### src/rtl/host_if_bridge_if.sv
// ---------------------------------------------------------------------------
// host_if_bridge_if
// Bundles the host/engine handshake and data signals of host_if_bridge.
//   Host ingress : I_Host_Valid, O_Host_Ready, I_Host_Data, I_Host_Last
//   Engine issue : O_Req_IF, O_Data_IF, I_Eng_Stall, I_Eng_Done
//   Engine output: I_Req_IF, I_Data_IF
//   Host egress  : O_Host_Valid, I_Host_Ready, O_Host_Data
// The slave modport is the bridge's view. The master modport is the view of
// the surrounding host/engine, which drives the I_* signals.
// ---------------------------------------------------------------------------
interface host_if_bridge_if #(
    parameter int DATA_WIDTH = 32
);
    logic                  I_Host_Valid;
    logic                  O_Host_Ready;
    logic [DATA_WIDTH-1:0] I_Host_Data;
    logic                  I_Host_Last;
    logic                  O_Req_IF;
    logic [DATA_WIDTH-1:0] O_Data_IF;
    logic                  I_Eng_Stall;
    logic                  I_Eng_Done;
    logic                  I_Req_IF;
    logic [DATA_WIDTH-1:0] I_Data_IF;
    logic                  O_Host_Valid;
    logic                  I_Host_Ready;
    logic [DATA_WIDTH-1:0] O_Host_Data;

    modport slave (
        input  I_Host_Valid, I_Host_Data, I_Host_Last,
        input  I_Eng_Stall, I_Eng_Done, I_Req_IF, I_Data_IF, I_Host_Ready,
        output O_Host_Ready, O_Req_IF, O_Data_IF, O_Host_Valid, O_Host_Data
    );

    modport master (
        output I_Host_Valid, I_Host_Data, I_Host_Last,
        output I_Eng_Stall, I_Eng_Done, I_Req_IF, I_Data_IF, I_Host_Ready,
        input  O_Host_Ready, O_Req_IF, O_Data_IF, O_Host_Valid, O_Host_Data
    );
endinterface

### src/rtl/host_if_bridge.sv
// ---------------------------------------------------------------------------
// host_if_bridge
// Buffers a host valid/ready word stream in an ingress FIFO and issues it to
// the engine as single-cycle request pulses, one program (terminated by a
// last flag) at a time. Engine output pulses are captured in a
// first-word-fall-through egress FIFO that the host drains with valid/ready.
// After the last word of a program the bridge waits for I_Eng_Done and
// aborts after TIMEOUT cycles.
// Ports:
//   clock, reset : system clock, asynchronous active-high reset
//   bus          : host_if_bridge_if.slave (host and engine handshakes)
//   O_Busy       : FSM not in IDLE
//   O_Fwd_Cnt    : words forwarded in the current program (saturating)
//   O_Overflow   : sticky, an egress word was dropped
//   O_Timeout    : sticky, the wait for engine completion expired
// ---------------------------------------------------------------------------
module host_if_bridge #(
    parameter int DATA_WIDTH = 32,
    parameter int IN_DEPTH   = 8,
    parameter int OUT_DEPTH  = 8,
    parameter int TIMEOUT    = 1024,
    parameter int CNT_WIDTH  = 16
) (
    input  logic                  clock,
    input  logic                  reset,
    host_if_bridge_if.slave       bus,
    output logic                  O_Busy,
    output logic [CNT_WIDTH-1:0]  O_Fwd_Cnt,
    output logic                  O_Overflow,
    output logic                  O_Timeout
);
    localparam int IN_AW  = $clog2(IN_DEPTH);
    localparam int OUT_AW = $clog2(OUT_DEPTH);
    localparam int TMO_W  = $clog2(TIMEOUT + 1);

    localparam logic [IN_AW:0]    IN_FULL  = (IN_AW + 1)'(IN_DEPTH);
    localparam logic [OUT_AW:0]   OUT_FULL = (OUT_AW + 1)'(OUT_DEPTH);
    localparam logic [TMO_W-1:0]  TMO_LAST = TMO_W'(TIMEOUT - 1);

    typedef enum logic [1:0] {
        ST_IDLE = 2'd0,
        ST_FWD  = 2'd1,
        ST_WAIT = 2'd2
    } state_t;

    state_t state, state_n;

    // ---------------- ingress FIFO: {last, data} ----------------
    logic [DATA_WIDTH:0]   in_mem [IN_DEPTH];
    logic [IN_AW-1:0]      in_wr_ptr, in_rd_ptr;
    logic [IN_AW:0]        in_cnt;
    logic                  in_full, in_empty;
    logic                  in_push, in_pop;
    logic                  ready_en;
    logic [DATA_WIDTH-1:0] in_head_data;
    logic                  in_head_last;

    assign in_full      = (in_cnt == IN_FULL);
    assign in_empty     = (in_cnt == '0);
    assign in_head_data = in_mem[in_rd_ptr][DATA_WIDTH-1:0];
    assign in_head_last = in_mem[in_rd_ptr][DATA_WIDTH];

    // ready_en keeps O_Host_Ready low while reset is asserted and raises it
    // one edge after release.
    assign bus.O_Host_Ready = ready_en & ~in_full;
    assign in_push          = bus.I_Host_Valid & bus.O_Host_Ready;

    always_ff @(posedge clock) begin
        if (in_push) begin
            in_mem[in_wr_ptr] <= {bus.I_Host_Last, bus.I_Host_Data};
        end
    end

    always_ff @(posedge clock or posedge reset) begin
        if (reset) begin
            in_wr_ptr <= '0;
            in_rd_ptr <= '0;
            in_cnt    <= '0;
            ready_en  <= 1'b0;
        end else begin
            ready_en <= 1'b1;
            if (in_push) in_wr_ptr <= in_wr_ptr + 1'b1;
            if (in_pop)  in_rd_ptr <= in_rd_ptr + 1'b1;
            case ({in_push, in_pop})
                2'b10:   in_cnt <= in_cnt + 1'b1;
                2'b01:   in_cnt <= in_cnt - 1'b1;
                default: in_cnt <= in_cnt;
            endcase
        end
    end

    // ---------------- issue FSM ----------------
    logic [TMO_W-1:0] tmo_cnt;
    logic             tmo_inc, tmo_set, fwd_clr;
    logic             req_q;
    logic [DATA_WIDTH-1:0] data_q;

    always_ff @(posedge clock or posedge reset) begin
        if (reset) state <= ST_IDLE;
        else       state <= state_n;
    end

    always_comb begin
        state_n = state;
        in_pop  = 1'b0;
        fwd_clr = 1'b0;
        tmo_inc = 1'b0;
        tmo_set = 1'b0;
        case (state)
            ST_IDLE: begin
                if (!in_empty) begin
                    state_n = ST_FWD;
                    fwd_clr = 1'b1;
                end
            end
            ST_FWD: begin
                if (!in_empty && !bus.I_Eng_Stall) begin
                    in_pop = 1'b1;
                    if (in_head_last) state_n = ST_WAIT;
                end
            end
            ST_WAIT: begin
                // Done takes priority over a coincident expiry.
                if (bus.I_Eng_Done) begin
                    state_n = ST_IDLE;
                end else if (tmo_cnt == TMO_LAST) begin
                    state_n = ST_IDLE;
                    tmo_set = 1'b1;
                end else begin
                    tmo_inc = 1'b1;
                end
            end
            default: state_n = ST_IDLE;
        endcase
    end

    always_ff @(posedge clock or posedge reset) begin
        if (reset) begin
            req_q      <= 1'b0;
            data_q     <= '0;
            O_Fwd_Cnt  <= '0;
            tmo_cnt    <= '0;
            O_Timeout  <= 1'b0;
        end else begin
            req_q <= in_pop;
            if (in_pop) data_q <= in_head_data;

            if (fwd_clr)                         O_Fwd_Cnt <= '0;
            else if (in_pop && O_Fwd_Cnt != '1)  O_Fwd_Cnt <= O_Fwd_Cnt + 1'b1;

            // Counter sits at zero outside WAIT_DONE, so it starts at 0 on entry.
            if (state != ST_WAIT) tmo_cnt <= '0;
            else if (tmo_inc)     tmo_cnt <= tmo_cnt + 1'b1;

            if (tmo_set) O_Timeout <= 1'b1;
        end
    end

    assign bus.O_Req_IF  = req_q;
    assign bus.O_Data_IF = data_q;
    assign O_Busy        = (state != ST_IDLE);

    // ---------------- egress FIFO (first-word-fall-through) ----------------
    logic [DATA_WIDTH-1:0] out_mem [OUT_DEPTH];
    logic [OUT_AW-1:0]     out_wr_ptr, out_rd_ptr;
    logic [OUT_AW:0]       out_cnt;
    logic                  out_full, out_empty;
    logic                  out_push, out_pop;

    assign out_full  = (out_cnt == OUT_FULL);
    assign out_empty = (out_cnt == '0);
    assign out_pop   = ~out_empty & bus.I_Host_Ready;
    // A full FIFO still accepts a word when the head leaves in the same cycle.
    assign out_push  = bus.I_Req_IF & (~out_full | out_pop);

    assign bus.O_Host_Valid = ~out_empty;
    assign bus.O_Host_Data  = out_empty ? '0 : out_mem[out_rd_ptr];

    always_ff @(posedge clock) begin
        if (out_push) begin
            out_mem[out_wr_ptr] <= bus.I_Data_IF;
        end
    end

    always_ff @(posedge clock or posedge reset) begin
        if (reset) begin
            out_wr_ptr <= '0;
            out_rd_ptr <= '0;
            out_cnt    <= '0;
            O_Overflow <= 1'b0;
        end else begin
            if (out_push) out_wr_ptr <= out_wr_ptr + 1'b1;
            if (out_pop)  out_rd_ptr <= out_rd_ptr + 1'b1;
            case ({out_push, out_pop})
                2'b10:   out_cnt <= out_cnt + 1'b1;
                2'b01:   out_cnt <= out_cnt - 1'b1;
                default: out_cnt <= out_cnt;
            endcase
            if (bus.I_Req_IF && !out_push) O_Overflow <= 1'b1;
        end
    end
endmodule

### src/flat_wrapper.sv
// flat-port wrapper written by rule: the top's interface ports become plain ports
module host_if_bridge_flat 
#(
    parameter int DATA_WIDTH = 32,
    parameter int IN_DEPTH   = 8,
    parameter int OUT_DEPTH  = 8,
    parameter int TIMEOUT    = 1024,
    parameter int CNT_WIDTH  = 16
)
  (clock, reset, O_Busy, O_Fwd_Cnt, O_Overflow, O_Timeout, bus_I_Host_Valid, bus_I_Host_Data, bus_I_Host_Last, bus_I_Eng_Stall, bus_I_Eng_Done, bus_I_Req_IF, bus_I_Data_IF, bus_I_Host_Ready, bus_O_Host_Ready, bus_O_Req_IF, bus_O_Data_IF, bus_O_Host_Valid, bus_O_Host_Data);
  host_if_bridge_if #(.DATA_WIDTH(DATA_WIDTH)) bus_i ();
  input  logic clock;
  input  logic reset;
  output logic O_Busy;
  output logic [CNT_WIDTH-1:0] O_Fwd_Cnt;
  output logic O_Overflow;
  output logic O_Timeout;
  input wire logic [$bits(bus_i.I_Host_Valid)-1:0] bus_I_Host_Valid;
  input wire logic [$bits(bus_i.I_Host_Data)-1:0] bus_I_Host_Data;
  input wire logic [$bits(bus_i.I_Host_Last)-1:0] bus_I_Host_Last;
  input wire logic [$bits(bus_i.I_Eng_Stall)-1:0] bus_I_Eng_Stall;
  input wire logic [$bits(bus_i.I_Eng_Done)-1:0] bus_I_Eng_Done;
  input wire logic [$bits(bus_i.I_Req_IF)-1:0] bus_I_Req_IF;
  input wire logic [$bits(bus_i.I_Data_IF)-1:0] bus_I_Data_IF;
  input wire logic [$bits(bus_i.I_Host_Ready)-1:0] bus_I_Host_Ready;
  output wire logic [$bits(bus_i.O_Host_Ready)-1:0] bus_O_Host_Ready;
  output wire logic [$bits(bus_i.O_Req_IF)-1:0] bus_O_Req_IF;
  output wire logic [$bits(bus_i.O_Data_IF)-1:0] bus_O_Data_IF;
  output wire logic [$bits(bus_i.O_Host_Valid)-1:0] bus_O_Host_Valid;
  output wire logic [$bits(bus_i.O_Host_Data)-1:0] bus_O_Host_Data;
  assign bus_i.I_Host_Valid = bus_I_Host_Valid;
  assign bus_i.I_Host_Data = bus_I_Host_Data;
  assign bus_i.I_Host_Last = bus_I_Host_Last;
  assign bus_i.I_Eng_Stall = bus_I_Eng_Stall;
  assign bus_i.I_Eng_Done = bus_I_Eng_Done;
  assign bus_i.I_Req_IF = bus_I_Req_IF;
  assign bus_i.I_Data_IF = bus_I_Data_IF;
  assign bus_i.I_Host_Ready = bus_I_Host_Ready;
  assign bus_O_Host_Ready = bus_i.O_Host_Ready;
  assign bus_O_Req_IF = bus_i.O_Req_IF;
  assign bus_O_Data_IF = bus_i.O_Data_IF;
  assign bus_O_Host_Valid = bus_i.O_Host_Valid;
  assign bus_O_Host_Data = bus_i.O_Host_Data;
  host_if_bridge #(.DATA_WIDTH(DATA_WIDTH), .IN_DEPTH(IN_DEPTH), .OUT_DEPTH(OUT_DEPTH), .TIMEOUT(TIMEOUT), .CNT_WIDTH(CNT_WIDTH)) u_core (.clock(clock), .reset(reset), .bus(bus_i), .O_Busy(O_Busy), .O_Fwd_Cnt(O_Fwd_Cnt), .O_Overflow(O_Overflow), .O_Timeout(O_Timeout));
endmodule
### config.mk
export PLATFORM = asap7
export DESIGN_NAME = host_if_bridge_flat
export DESIGN_NICKNAME = d
export VERILOG_FILES = /design/src/rtl/host_if_bridge_if.sv /design/src/rtl/host_if_bridge.sv /design/src/flat_wrapper.sv
export SDC_FILE = /design/constraint.sdc
export NUM_CORES = 1
export LEC_CHECK = 0
export BUFFER_PORTS_ARGS = -buffer_cell BUFx2_ASAP7_75t_R
export CELL_PAD_IN_SITES_DETAIL_PLACEMENT = 0
export CELL_PAD_IN_SITES_GLOBAL_PLACEMENT = 1
export CORE_MARGIN = 1
export CORE_UTILIZATION = 40
export CORNER = TC
export CTS_CLUSTER_DIAMETER = 50
export CTS_CLUSTER_SIZE = 40
export DETAILED_ROUTE_END_ITERATION = 8
export GPL_ROUTABILITY_DRIVEN = 0
export PLACE_DENSITY_LB_ADDON = 0.3
export SLEW_MARGIN = 25
export SYNTH_ARGS = -nofsm -noshare
export SYNTH_HDL_FRONTEND = slang
export SYNTH_SLANG_ARGS = --single-unit
### constraint.sdc
# times in ps, capacitances in fF
create_clock -name clock -period 310 [get_ports clock]
set_input_delay 31 -clock clock [delete_from_list [all_inputs] [get_ports clock]]
set_output_delay 31 -clock clock [all_outputs]
set_load 1 [all_outputs]
==> results of run 1 <==
[metal layers]
metal,wire [µm],part of all wire,up-vias
M3,4370,0.47,1472
M7,0,0,-
M1,-,-,11100
M4,796,0.085,126
M2,4020,0.43,16100
M6,0,0,0
M5,180,0.019,0
[registers in the layout, indices dropped and copies added, names as in the netlist]
signal and cells:
u_core.O_Overflow 1, u_core.in_mem 264, u_core.O_Timeout 1, u_core.in_cnt 4
u_core.state 2, u_core.in_wr_ptr 3, u_core.O_Fwd_Cnt 16, u_core.tmo_cnt 11
u_core.out_rd_ptr 3, u_core.bus.O_Req_IF 1, u_core.ready_en 1, u_core.out_mem 256
u_core.in_rd_ptr 3, u_core.out_wr_ptr 3, u_core.out_cnt 4, u_core.bus.O_Data_IF 32
[cell usage in the layout, fill, tap and decap left out, types with 13 or more instances in the layout]
master,n
DFFHQNx1,520
NOR2x1,291
BUFx3,84
BUFx6f,50
NOR2x2,13
OR4x1,14
AO21x2,41
BUFx2,378
AO21x1,301
NAND2x1,489
AND2x2,17
OA211x2,263
OR3x1,146
BUFx16f,22
INVx1,347
AND3x1,80
TIEHIx1,86
XNOR2x2,23
BUFx12f,24
OA21x2,237
DFFASRHQNx1,85
[Yosys cell counts (2+ instances only)]
cell type,instances,area share
OA211x2,263,0.075
OR4x1,18,0.0045
XNOR2x2,23,0.0091
AOI211x1,3,0.0013
INVx1,353,0.038
DFFASRHQNx1,85,0.079
OA21x2,237,0.059
AO221x1,2,0.00072
OR5x1,6,0.0017
DFFHQNx1,520,0.37
NOR2x1,304,0.065
NAND3x1,2,0.00079
BUFx6f,16,0.0057
OR2x2,6,0.0013
OAI21x1,9,0.0026
FAx1,3,0.0015
AO32x1,2,0.00057
AND4x1,6,0.0015
AND3x1,80,0.017
AND5x1,4,0.0011
AND4x2,4,0.0011
AOI21x1,2,0.00057
NAND2x1,494,0.11
BUFx3,38,0.0082
BUFx12f,4,0.0026
OR3x1,146,0.031
AO21x1,301,0.065
AO21x2,41,0.010
AND2x2,17,0.0037
BUFx2,171,0.031
[how the worst max path moves through the flow]
stage | slack (ps) | end | cells after the start | start
floorplan | -20 | u_core.out_cnt[3] | 10 | u_core.out_cnt[2]
global placement | -5 | u_core.out_cnt[3] | 9 | u_core.out_cnt[1]
detailed placement | -4 | u_core.out_cnt[3] | 9 | u_core.out_cnt[1]
CTS | -84 | bus_O_Host_Data[16] | 7 | u_core.out_rd_ptr[0]
global route | -98 | bus_O_Host_Data[20] | 7 | u_core.out_rd_ptr[0]
finish | -83 | bus_O_Host_Data[19] | 7 | u_core.out_rd_ptr[0]
[kinds of logic (layout without fill, tap and decap cells)]
logic type                 Yosys count  count (layout)  synth area share
adders and majority gates            3               3           0.00150
DFF                                605             605             0.452
buffers and inverters              582             939            0.0850
xor gates and xnor gates            24              24           0.00949
AOI/OAI and AO/OA                  861             861             0.216
and+or+nand+nor                   1088            1088             0.236
other                                1              86          0.000107
[layout make-up]
type                       count  area [µm²]
inverter                     353        15.6
timing repair buffer         555        53.4
tap                          293        8.54
clock buffer                  30        6.46
sequential                   605         184
multi-input combinational   1976         190
tie                           86        3.76
clock inverter                 1       0.554
fill                        4954         544
[critical path: stages, from the launching register on]
cell and delay [ps]:
DFFASRHQNx1 67, BUFx10 35, BUFx6f 32, NAND2x1 11, OA211x2 36, OR3x1 30
AND3x1 19, BUFx2 20
[stage by stage]
step           setup slack (ps)  utilization
5_1_grt                   -98.0        0.459
4_1_cts                   -83.7        0.449
3_3_place_gp              -4.50        0.423
6_report                  -83.3        0.459
2_1_floorplan             -19.6            -
3_5_place_dp              -4.38        0.423
[power by group through the flow]
stage	logic [mW]	registers (mW)	clock network, mW
after global routing	6.36	5.21	1.24
after floorplan	4.90	5.16	0
after global placement	5.66	5.23	0
final	6.04	5.14	1.16
after detailed placement	5.70	5.24	0
after CTS	5.91	5.13	1.18
[repair_timing]
action | 4_1_cts | 5_1_grt
hold buffers | 214 | 6
setup buffers | 10 | 18
gates resized for setup | 46 | 109
setup endpoints to repair | 50 | 162
gates cloned | 4 | 26
pin swaps | 0 | 21
hold endpoints to repair | 568 | 18
==> flow_summary.yaml, run 1 <==
power:
  intPower_mw: 8.15
  p_leak_nw: 384
  max-vdd-ir-drop_uv: 10700
  pwr-share-comb: 0.489
  swShare: 0.340
  power_switching_mw: 4.20
  power_density_nw_per_um2: 26700
  pwr-share-clk: 0.094
  pwr-share-seq: 0.417
  p_total_mw: 12.3
floorplanning:
  rows: 117
  coreArea_um2: 1010
  die_x_um: 33.9
  io_pins: 158
  initial_utilization: 0.404
  die-area_um2: 1150
  fp.dieH_um: 33.9
clock_tree:
  cts.path.max_buffers: 3
  cts_made_buffers: 19
  cts-root-buf: "BUFx8"
  cts_htree_levels: 1
  insertion_delay_ps: 96
  clkTransAtPathRegs_ps: 40
  numClockSinks: 605
  tritoncts: "done"
layout:
  final-instance-count-excl-fill: 3899
  antenna_cells: 0
  drive_gt1_frac: 0.335
  finalInstanceArea_um2: 462
  syn2layout_area_growth_pct: 13.5
  nets: 3671
sta:
  setup_tns_ps: -2930
  fmax_mhz: 2540
  timing.slew.headroom: 0.465
  final-hold-violation-count: 0
  tightestPinTransition_ps: 171
  finalWorstSetupSlack_ps: -83.3
  slew_violations: 0
  finalCritPeriodShare: 1.27
  rsz0062_at_grt: "yes"
  setup-violations-final: 118
  finalClockSkew_ps: 12.3
  min_period_ps: 393
  hold_ws_ps: 8.90
drt:
  viasPerCell: 7.40
  postRouteAntennaNets: 0
  wl_per_cell_um: 2.40
  wl_um: 9370
  vias: 28800
  drt-initial-drc-count: 568
  drtPass1Iterations: 4
  drc_errors: 0
yosys:
  ys_seq_area_frac: 0.452
  ys_types: 34
  syn_area_um2: 407
  syn_inst: 3164
  yosysWarnings: 1
  ys.flop_type: "DFFHQNx1"
  avgSynthCellArea_um2: 0.129
  ys_seq_elements: 605
  synth-async-reset-ratio: 0.140
global_route:
  grt.m3_usage: 0.176
  grt_pass1_wl_um: 13500
  m2_usage: 0.231
  grt_remaining_overflow: 0
  grt_usage: 0.0889
  grt.busiest_layer: "M2"
  grt_max_degree: 66
  grt_use_m4: 0.0134
  grt_pass1_vias: 25300
critical_path:
  reg2reg_from: "u_core.in_cnt[2]"
  rr_endpoint: "u_core.in_mem[1][13]"
  arrival_ps: 362
  critPathMaxFanout: 17
  worst_setup_path_end_kind: "output pin"
  cp.required_ps: 279
  rrSetupSlack_ps: -21
  rr_worst_depth: 7
  crit_type: "flip-flop to output pin"
  cp-start-kind: "flip-flop"
place:
  dp_hpwl_um: 5340
  dpl_cell_area_um2: 426
  numPortBuffers: 157
  dp_cells: 3591
hold_path:
  hold_class: "primary input to flip-flop"
  holdCritStartpoint: "bus_I_Host_Data[31]"
  worst_hold_path.num_cells: 5
  min_to: "u_core.in_mem[0][31]"
job:
  drv_cap: 0
run_status:
  violations: "setup timing"
  outcome: "complete, but fails checks"
No activity file was read; power rests on OpenSTA's default activity.
==> run 2: changes to the inputs <==
--- a/config.mk
+++ b/config.mk
@@ -8,6 +8,7 @@
 export BUFFER_PORTS_ARGS = -buffer_cell BUFx2_ASAP7_75t_R
 export CELL_PAD_IN_SITES_DETAIL_PLACEMENT = 0
 export CELL_PAD_IN_SITES_GLOBAL_PLACEMENT = 1
+export CORE_ASPECT_RATIO = 0.6
 export CORE_MARGIN = 1
 export CORE_UTILIZATION = 40
 export CORNER = TC
==> run 2 against run 1 <==
Net effect: the run still ends with setup timing unresolved; setup slack lost 7.7 ps; register-to-register slack lost 27 ps; count of clock-buffer cells in the layout shrank 1; sequential power grew 0.8%; sequential cell count is the same; non-clock buffer count grew 72; fmax shrank 1.9%; clock power is essentially flat; sequential share of layout area shrank 0.78 points; worst hold slack gained 0.59 ps; critical path depth is the same; critical endpoint is now bus_O_Host_Data[2]; largest power group unchanged.
==> flow_summary.yaml, run 2 (synthesis gave the netlist of run 1 again) <==
power:
  p_leak_nw: 408
  p_total_mw: 12.6
  power_density_nw_per_um2: 26600
  max-vdd-ir-drop_uv: 7890
layout:
  fillerInstances: 4913
  final_cell_mix: "DFFHQNx1, NAND2x1, BUFx2"
  nets: 3743
  final_common_cell: "DFFHQNx1"
  drive_gt1_frac: 0.358
  antenna_cells: 0
  largest_register_ffs: 264
  largest_register: "u_core.in_mem"
  syn2layout_area_growth_pct: 15.8
critical_path:
  cp_slowest_stage_delay_ps: 68
  critPathMaxFanout: 40
  cp-start-kind: "flip-flop"
  reg2reg_from: "u_core.in_cnt[1]"
  crit_type: "flip-flop to output pin"
  cp.required_ps: 279
  worstPathCellList: "BUFx6f, BUFx10, NAND2x1, OA211x2, OR3x1, AND3x1, BUFx2"
  crit_slowest_cell: "DFFASRHQNx1"
  rrSetupSlack_ps: -47
  arrival_ps: 370
  rr_endpoint: "u_core.in_mem[1][9]"
  cp_top_family: "buffers and inverters"
  path_buf_inv: 3
  worst_setup_path_end_kind: "output pin"
  rr_worst_depth: 7
sta:
  slew_violations: 0
  hold_ws_ps: 9.49
  final-hold-violation-count: 0
  finalCritPeriodShare: 1.29
  setup-violations-final: 258
  tightestPinTransition_ps: 167
  finalWorstSetupSlack_ps: -91.0
  fmax_mhz: 2490
  timing.slew.headroom: 0.477
  finalClockSkew_ps: 13.3
  min_period_ps: 401
  setup_tns_ps: -7031
  rsz0062_at_grt: "yes"
drt:
  drt-initial-drc-count: 618
  wl_um: 9690
  wl_m2_um: 4390
  wl_per_cell_um: 2.48
  drc_errors: 0
  dr_wl_m4_um: 855
  wl_m3_um: 4240
  drtPass1Iterations: 4
  postRouteAntennaNets: 0
  viasPerCell: 7.64
  top_layer_used: "M5"
  vias: 29900
floorplanning:
  initial_utilization: 0.403
  coreArea_um2: 1010
  die_x_um: 43.2
  fp.dieH_um: 26.7
  die-area_um2: 1150
  rows: 91
  io_pins: 158
place:
  post-place-ws_ps: -0.729
  numPortBuffers: 157
  dp_hpwl_um: 5920
global_route:
  grt_usage: 0.0915
  grt_pass1_vias: 25800
  grt_pass1_wl_um: 13800
  grt_remaining_overflow: 0
  grt_max_degree: 68
hold_path:
  hold_class: "primary input to flip-flop"
  holdCritStartpoint: "bus_I_Host_Data[5]"
  min_to: "u_core.in_mem[2][5]"
  worst_hold_path.num_cells: 5
run_status:
  outcome: "complete, but fails checks"
  violations: "setup timing"
job:
  drv_cap: 0
clock_tree:
  clkTransAtPathRegs_ps: 36
  numClockSinks: 605
  cts_htree_levels: 1
  insertion_delay_ps: 101
  tritoncts: "done"
  cts.path.max_buffers: 3
  cts-root-buf: "BUFx8"
  cts_made_buffers: 19
[run 2: cell count changes in the layout (fill, tap and decap cells not counted), moves of 4 or more]
cell     previous run  this run
NAND2x2             5        41
BUFx6f             50        94
NAND2x1           489       453
BUFx16f            22        16
BUFx12f            24        36
BUFx3              84       106
NOR2x2             13         9
NOR2x1            291       295
BUFx4               5        10
[run 2: metal layers]
metal,global-route usage,up-vias
M4,0.0129,172
M6,0,0
M3,0.172,1656
M7,0,-
M2,0.249,16800
M1,-,11300
M5,0.0133,0
[run 2: final cells by class]
cell class / instances / area [µm²] / share of cell area
multi-input combinational: 1976 / 192 / 0.407
sequential: 605 / 184 / 0.390
timing repair buffer: 627 / 62.4 / 0.133
inverter: 353 / 15.6 / 0.0330
tap: 228 / 6.65 / 0.0141
clock buffer: 29 / 6.39 / 0.0136
tie: 86 / 3.76 / 0.00798
clock inverter: 2 / 0.700 / 0.00149
[run 2: worst reg2reg max path: cells and delay by family, from the launching register on]
kind / cells / stage delay (ps)
AO/OA/AOI/OAI: 2 / 58
buffers and inverters: 2 / 83
flip-flops: 1 / 73
AND/OR/NAND/NOR: 3 / 128
[run 2: repair_timing]
item                                   in CTS  in global routing
pin swaps                                  27                 37
endpoints found under the hold margin     565                  3
gates resized for setup                    41                173
setup endpoints to repair                  76                281
gates cloned                                4                 33
setup buffers                              16                 38
hold buffers                              218                  1
[run 2: report_power, final]
group | total [mW] | leakage, nW | switching, mW | internal (mW)
Clock | 1.18 | 10.3 | 0.741 | 0.435
Sequential | 5.18 | 133 | 0.884 | 4.29
Combinational | 6.21 | 265 | 2.68 | 3.53
Total | 12.6 | 408 | 4.30 | 8.26
[run 2: worst max path at each step]
stage,start,to,slack (ps),cells after the start
5_1_grt,u_core.out_rd_ptr[0],bus_O_Host_Data[9],-108,7
4_1_cts,u_core.out_rd_ptr[0],bus_O_Host_Data[12],-93,7
6_report,u_core.out_rd_ptr[0],bus_O_Host_Data[2],-91,7
2_1_floorplan,u_core.out_cnt[2],u_core.out_cnt[3],-20,10
3_3_place_gp,u_core.in_cnt[3],u_core.in_mem[1][19],6,6
3_5_place_dp,u_core.in_cnt[2],u_core.in_mem[1][2],-0.7,6
[run 2: per-stage QoR]
| step | util | std cells | instance area (µm²) |
|---|---|---|---|
| CTS | 0.451 | 3836 | 455 |
| global placement | 0.424 | 3567 | 429 |
| floorplan | - | 3249 | 411 |
| finish | 0.466 | 3906 | 471 |
| global route | 0.466 | 3906 | 471 |
| detailed placement | 0.424 | 3567 | 429 |
==> run 3: changes to the inputs <==
--- a/config.mk
+++ b/config.mk
@@ -10,7 +10,7 @@
 export CELL_PAD_IN_SITES_GLOBAL_PLACEMENT = 1
 export CORE_ASPECT_RATIO = 0.6
 export CORE_MARGIN = 1
-export CORE_UTILIZATION = 40
+export CORE_UTILIZATION = 49
 export CORNER = TC
 export CTS_CLUSTER_DIAMETER = 50
 export CTS_CLUSTER_SIZE = 40
==> constraint.sdc (replaced) <==
# times in ps, capacitances in fF
create_clock -name clock -period 415 [get_ports clock]
set_input_delay 41.5 -clock clock [delete_from_list [all_inputs] [get_ports clock]]
set_output_delay 41.5 -clock clock [all_outputs]
set_load 1 [all_outputs]
==> run 3 against run 2 <==
Net effect: the flow now finishes without violations; count of clock-buffer cells in the layout rose by 1; sequential share of layout area is 3.0 points higher; via count shrank 7.5%; final cell count is 6.6% lower; critical path depth is the same; critical path type unchanged.
==> flow_summary.yaml, run 3 (synthesis gave the netlist of run 1 again) <==
critical_path:
  cp-endpoint: "bus_O_Host_Data[26]"
  rr_worst_depth: 8
  path_buf_inv: 3
  reg2reg_from: "u_core.out_cnt[0]"
  crit_type: "flip-flop to output pin"
  arrival_ps: 372
  cp_top_family: "buffers and inverters"
  critPathMaxFanout: 49
  cp.required_ps: 374
  cp-start-kind: "flip-flop"
  rr_endpoint: "u_core.out_mem[0][6]"
  worst-path-stages: 7
  worstPathCellList: "BUFx6f, BUFx10, NAND2x1, OA211x2, OR3x1, AND3x1, BUFx2"
  worst_setup_path_end_kind: "output pin"
  crit_slowest_cell: "DFFASRHQNx1"
  startpoint: "u_core.out_rd_ptr[0]"
  cp_slowest_stage_delay_ps: 64
  rrSetupSlack_ps: 35
global_route:
  grt_usage: 0.101
  grt_remaining_overflow: 0
  grt_pass1_vias: 24600
  grt_max_degree: 74
  grt_pass1_wl_um: 12700
layout:
  final_common_cell: "DFFHQNx1"
  nets: 3505
  fin_util: 0.532
  drive_gt1_frac: 0.297
  syn2layout_area_growth_pct: 7.42
  fillerInstances: 4159
  largest_register_ffs: 264
  final_cell_mix: "DFFHQNx1, NAND2x1, INVx1"
  largest_register: "u_core.in_mem"
  antenna_cells: 0
hold_path:
  hold_class: "primary input to asynchronous set/reset pin"
clock_tree:
  cts_htree_levels: 1
  numClockSinks: 605
  cts.path.max_buffers: 3
  tritoncts: "done"
  cts_made_buffers: 19
  clkTransAtPathRegs_ps: 25
  insertion_delay_ps: 101
  cts-root-buf: "BUFx8"
power:
  power_density_nw_per_um2: 20500
  p_total_mw: 8.96
  max-vdd-ir-drop_uv: 9380
  p_leak_nw: 341
sta:
  finalClockSkew_ps: 14.6
  final-hold-violation-count: 0
  finalCritPeriodShare: 0.996
  fmax_mhz: 2420
  timing.slew.headroom: 0.261
  tightestPinTransition_ps: 237
  rsz0062_at_grt: "yes"
  slew_violations: 0
  min_period_ps: 413
  setup-violations-final: 0
floorplanning:
  die-area_um2: 954
  initial_utilization: 0.495
  fp.dieH_um: 24.3
  rows: 82
  coreArea_um2: 823
  die_x_um: 39.2
  io_pins: 158
drt:
  wl_per_cell_um: 2.25
  wl_m2_um: 3700
  wl_m3_um: 3690
  drc_errors: 0
  vias: 27600
  wl_um: 8220
  postRouteAntennaNets: 0
  drt-initial-drc-count: 609
  dr_wl_m4_um: 650
  viasPerCell: 7.57
  drtPass1Iterations: 4
place:
  dp_hpwl_um: 5150
  numPortBuffers: 157
job:
  drv_cap: 0
run_status:
  outcome: "finished, final reports clean"
## run 3: changes by cell type in the layout (fill, tap and decap cells not counted), sizes merged
| cell | delta |
|---|---|
| BUF | -238 |
| INV | +1 |
## run 3: how the worst min path moves through the flow
stage                              from                  endpoint  slack [ps]  cells past startpoint
finish                            reset  u_core.bus.O_Data_IF[24]           4                      4
global route          bus_I_Data_IF[27]     u_core.out_mem[5][27]       0.008                      4
CTS                 bus_I_Host_Data[12]      u_core.in_mem[6][12]        0.07                      4
detailed placement     u_core.O_Timeout          u_core.O_Timeout          56                      1
global placement       u_core.O_Timeout          u_core.O_Timeout          56                      1
floorplan            bus_I_Host_Data[0]       u_core.in_mem[0][0]          50                      1
## run 3: stage by stage
step / setup slack [ps] / std cells / area (µm²) / hold WS (ps) / TNS [ps]
floorplan: 67.5 / 3249 / 411 / 49.7 / 0
global placement: 63.0 / 3458 / 418 / 55.7 / 0
detailed placement: 60.8 / 3458 / 418 / 56.1 / 0
CTS: 0.0333 / 3637 / 436 / 0.0685 / 0
global route: -3.63 / 3647 / 437 / 0.00790 / -21.0
finish: 1.56 / 3647 / 437 / 3.73 / 0
## run 3: routing by layer
metal,track usage,share of wire
M2,0.270,0.45
M3,0.191,0.45
M4,0.0163,0.079
M5,0.0140,0.021
M6,0,0
M7,0,0
## run 3: what timing repair did
| item | in CTS | in global routing |
|---|---|---|
| hold buffers | 146 | 4 |
| setup buffers | 1 | 4 |
| gates cloned | 0 | 2 |
| endpoints found under the setup margin | 32 | 28 |
| gates resized for setup | 12 | 17 |
| endpoints found under the hold margin | 574 | 7 |
| pin swaps | 0 | 7 |
## run 3: report_power, final
part,total (mW),switching [mW],internal (mW)
combinational,4.24,1.87,2.37
clock,0.871,0.544,0.327
sequential,3.85,0.640,3.20
## run 3: tightest hold or removal path: stages
cell,delay [ps]
BUFx2,15
BUFx2,17
BUFx2,19
INVx3,52
## run 3: cell type report
class / count / area, µm² / share of cell area
multi-input cells: 1976 / 189 / 0.431
clock inverters: 2 / 0.700 / 0.00160
inverters: 353 / 15.5 / 0.0355
well taps: 206 / 6.01 / 0.0137
tie cells: 86 / 3.76 / 0.00860
repair inverters: 1 / 0.0583 / 0.000133
flip-flops and latches: 605 / 184 / 0.420
clock buffers: 30 / 6.46 / 0.0148
repair buffers: 388 / 32.2 / 0.0737
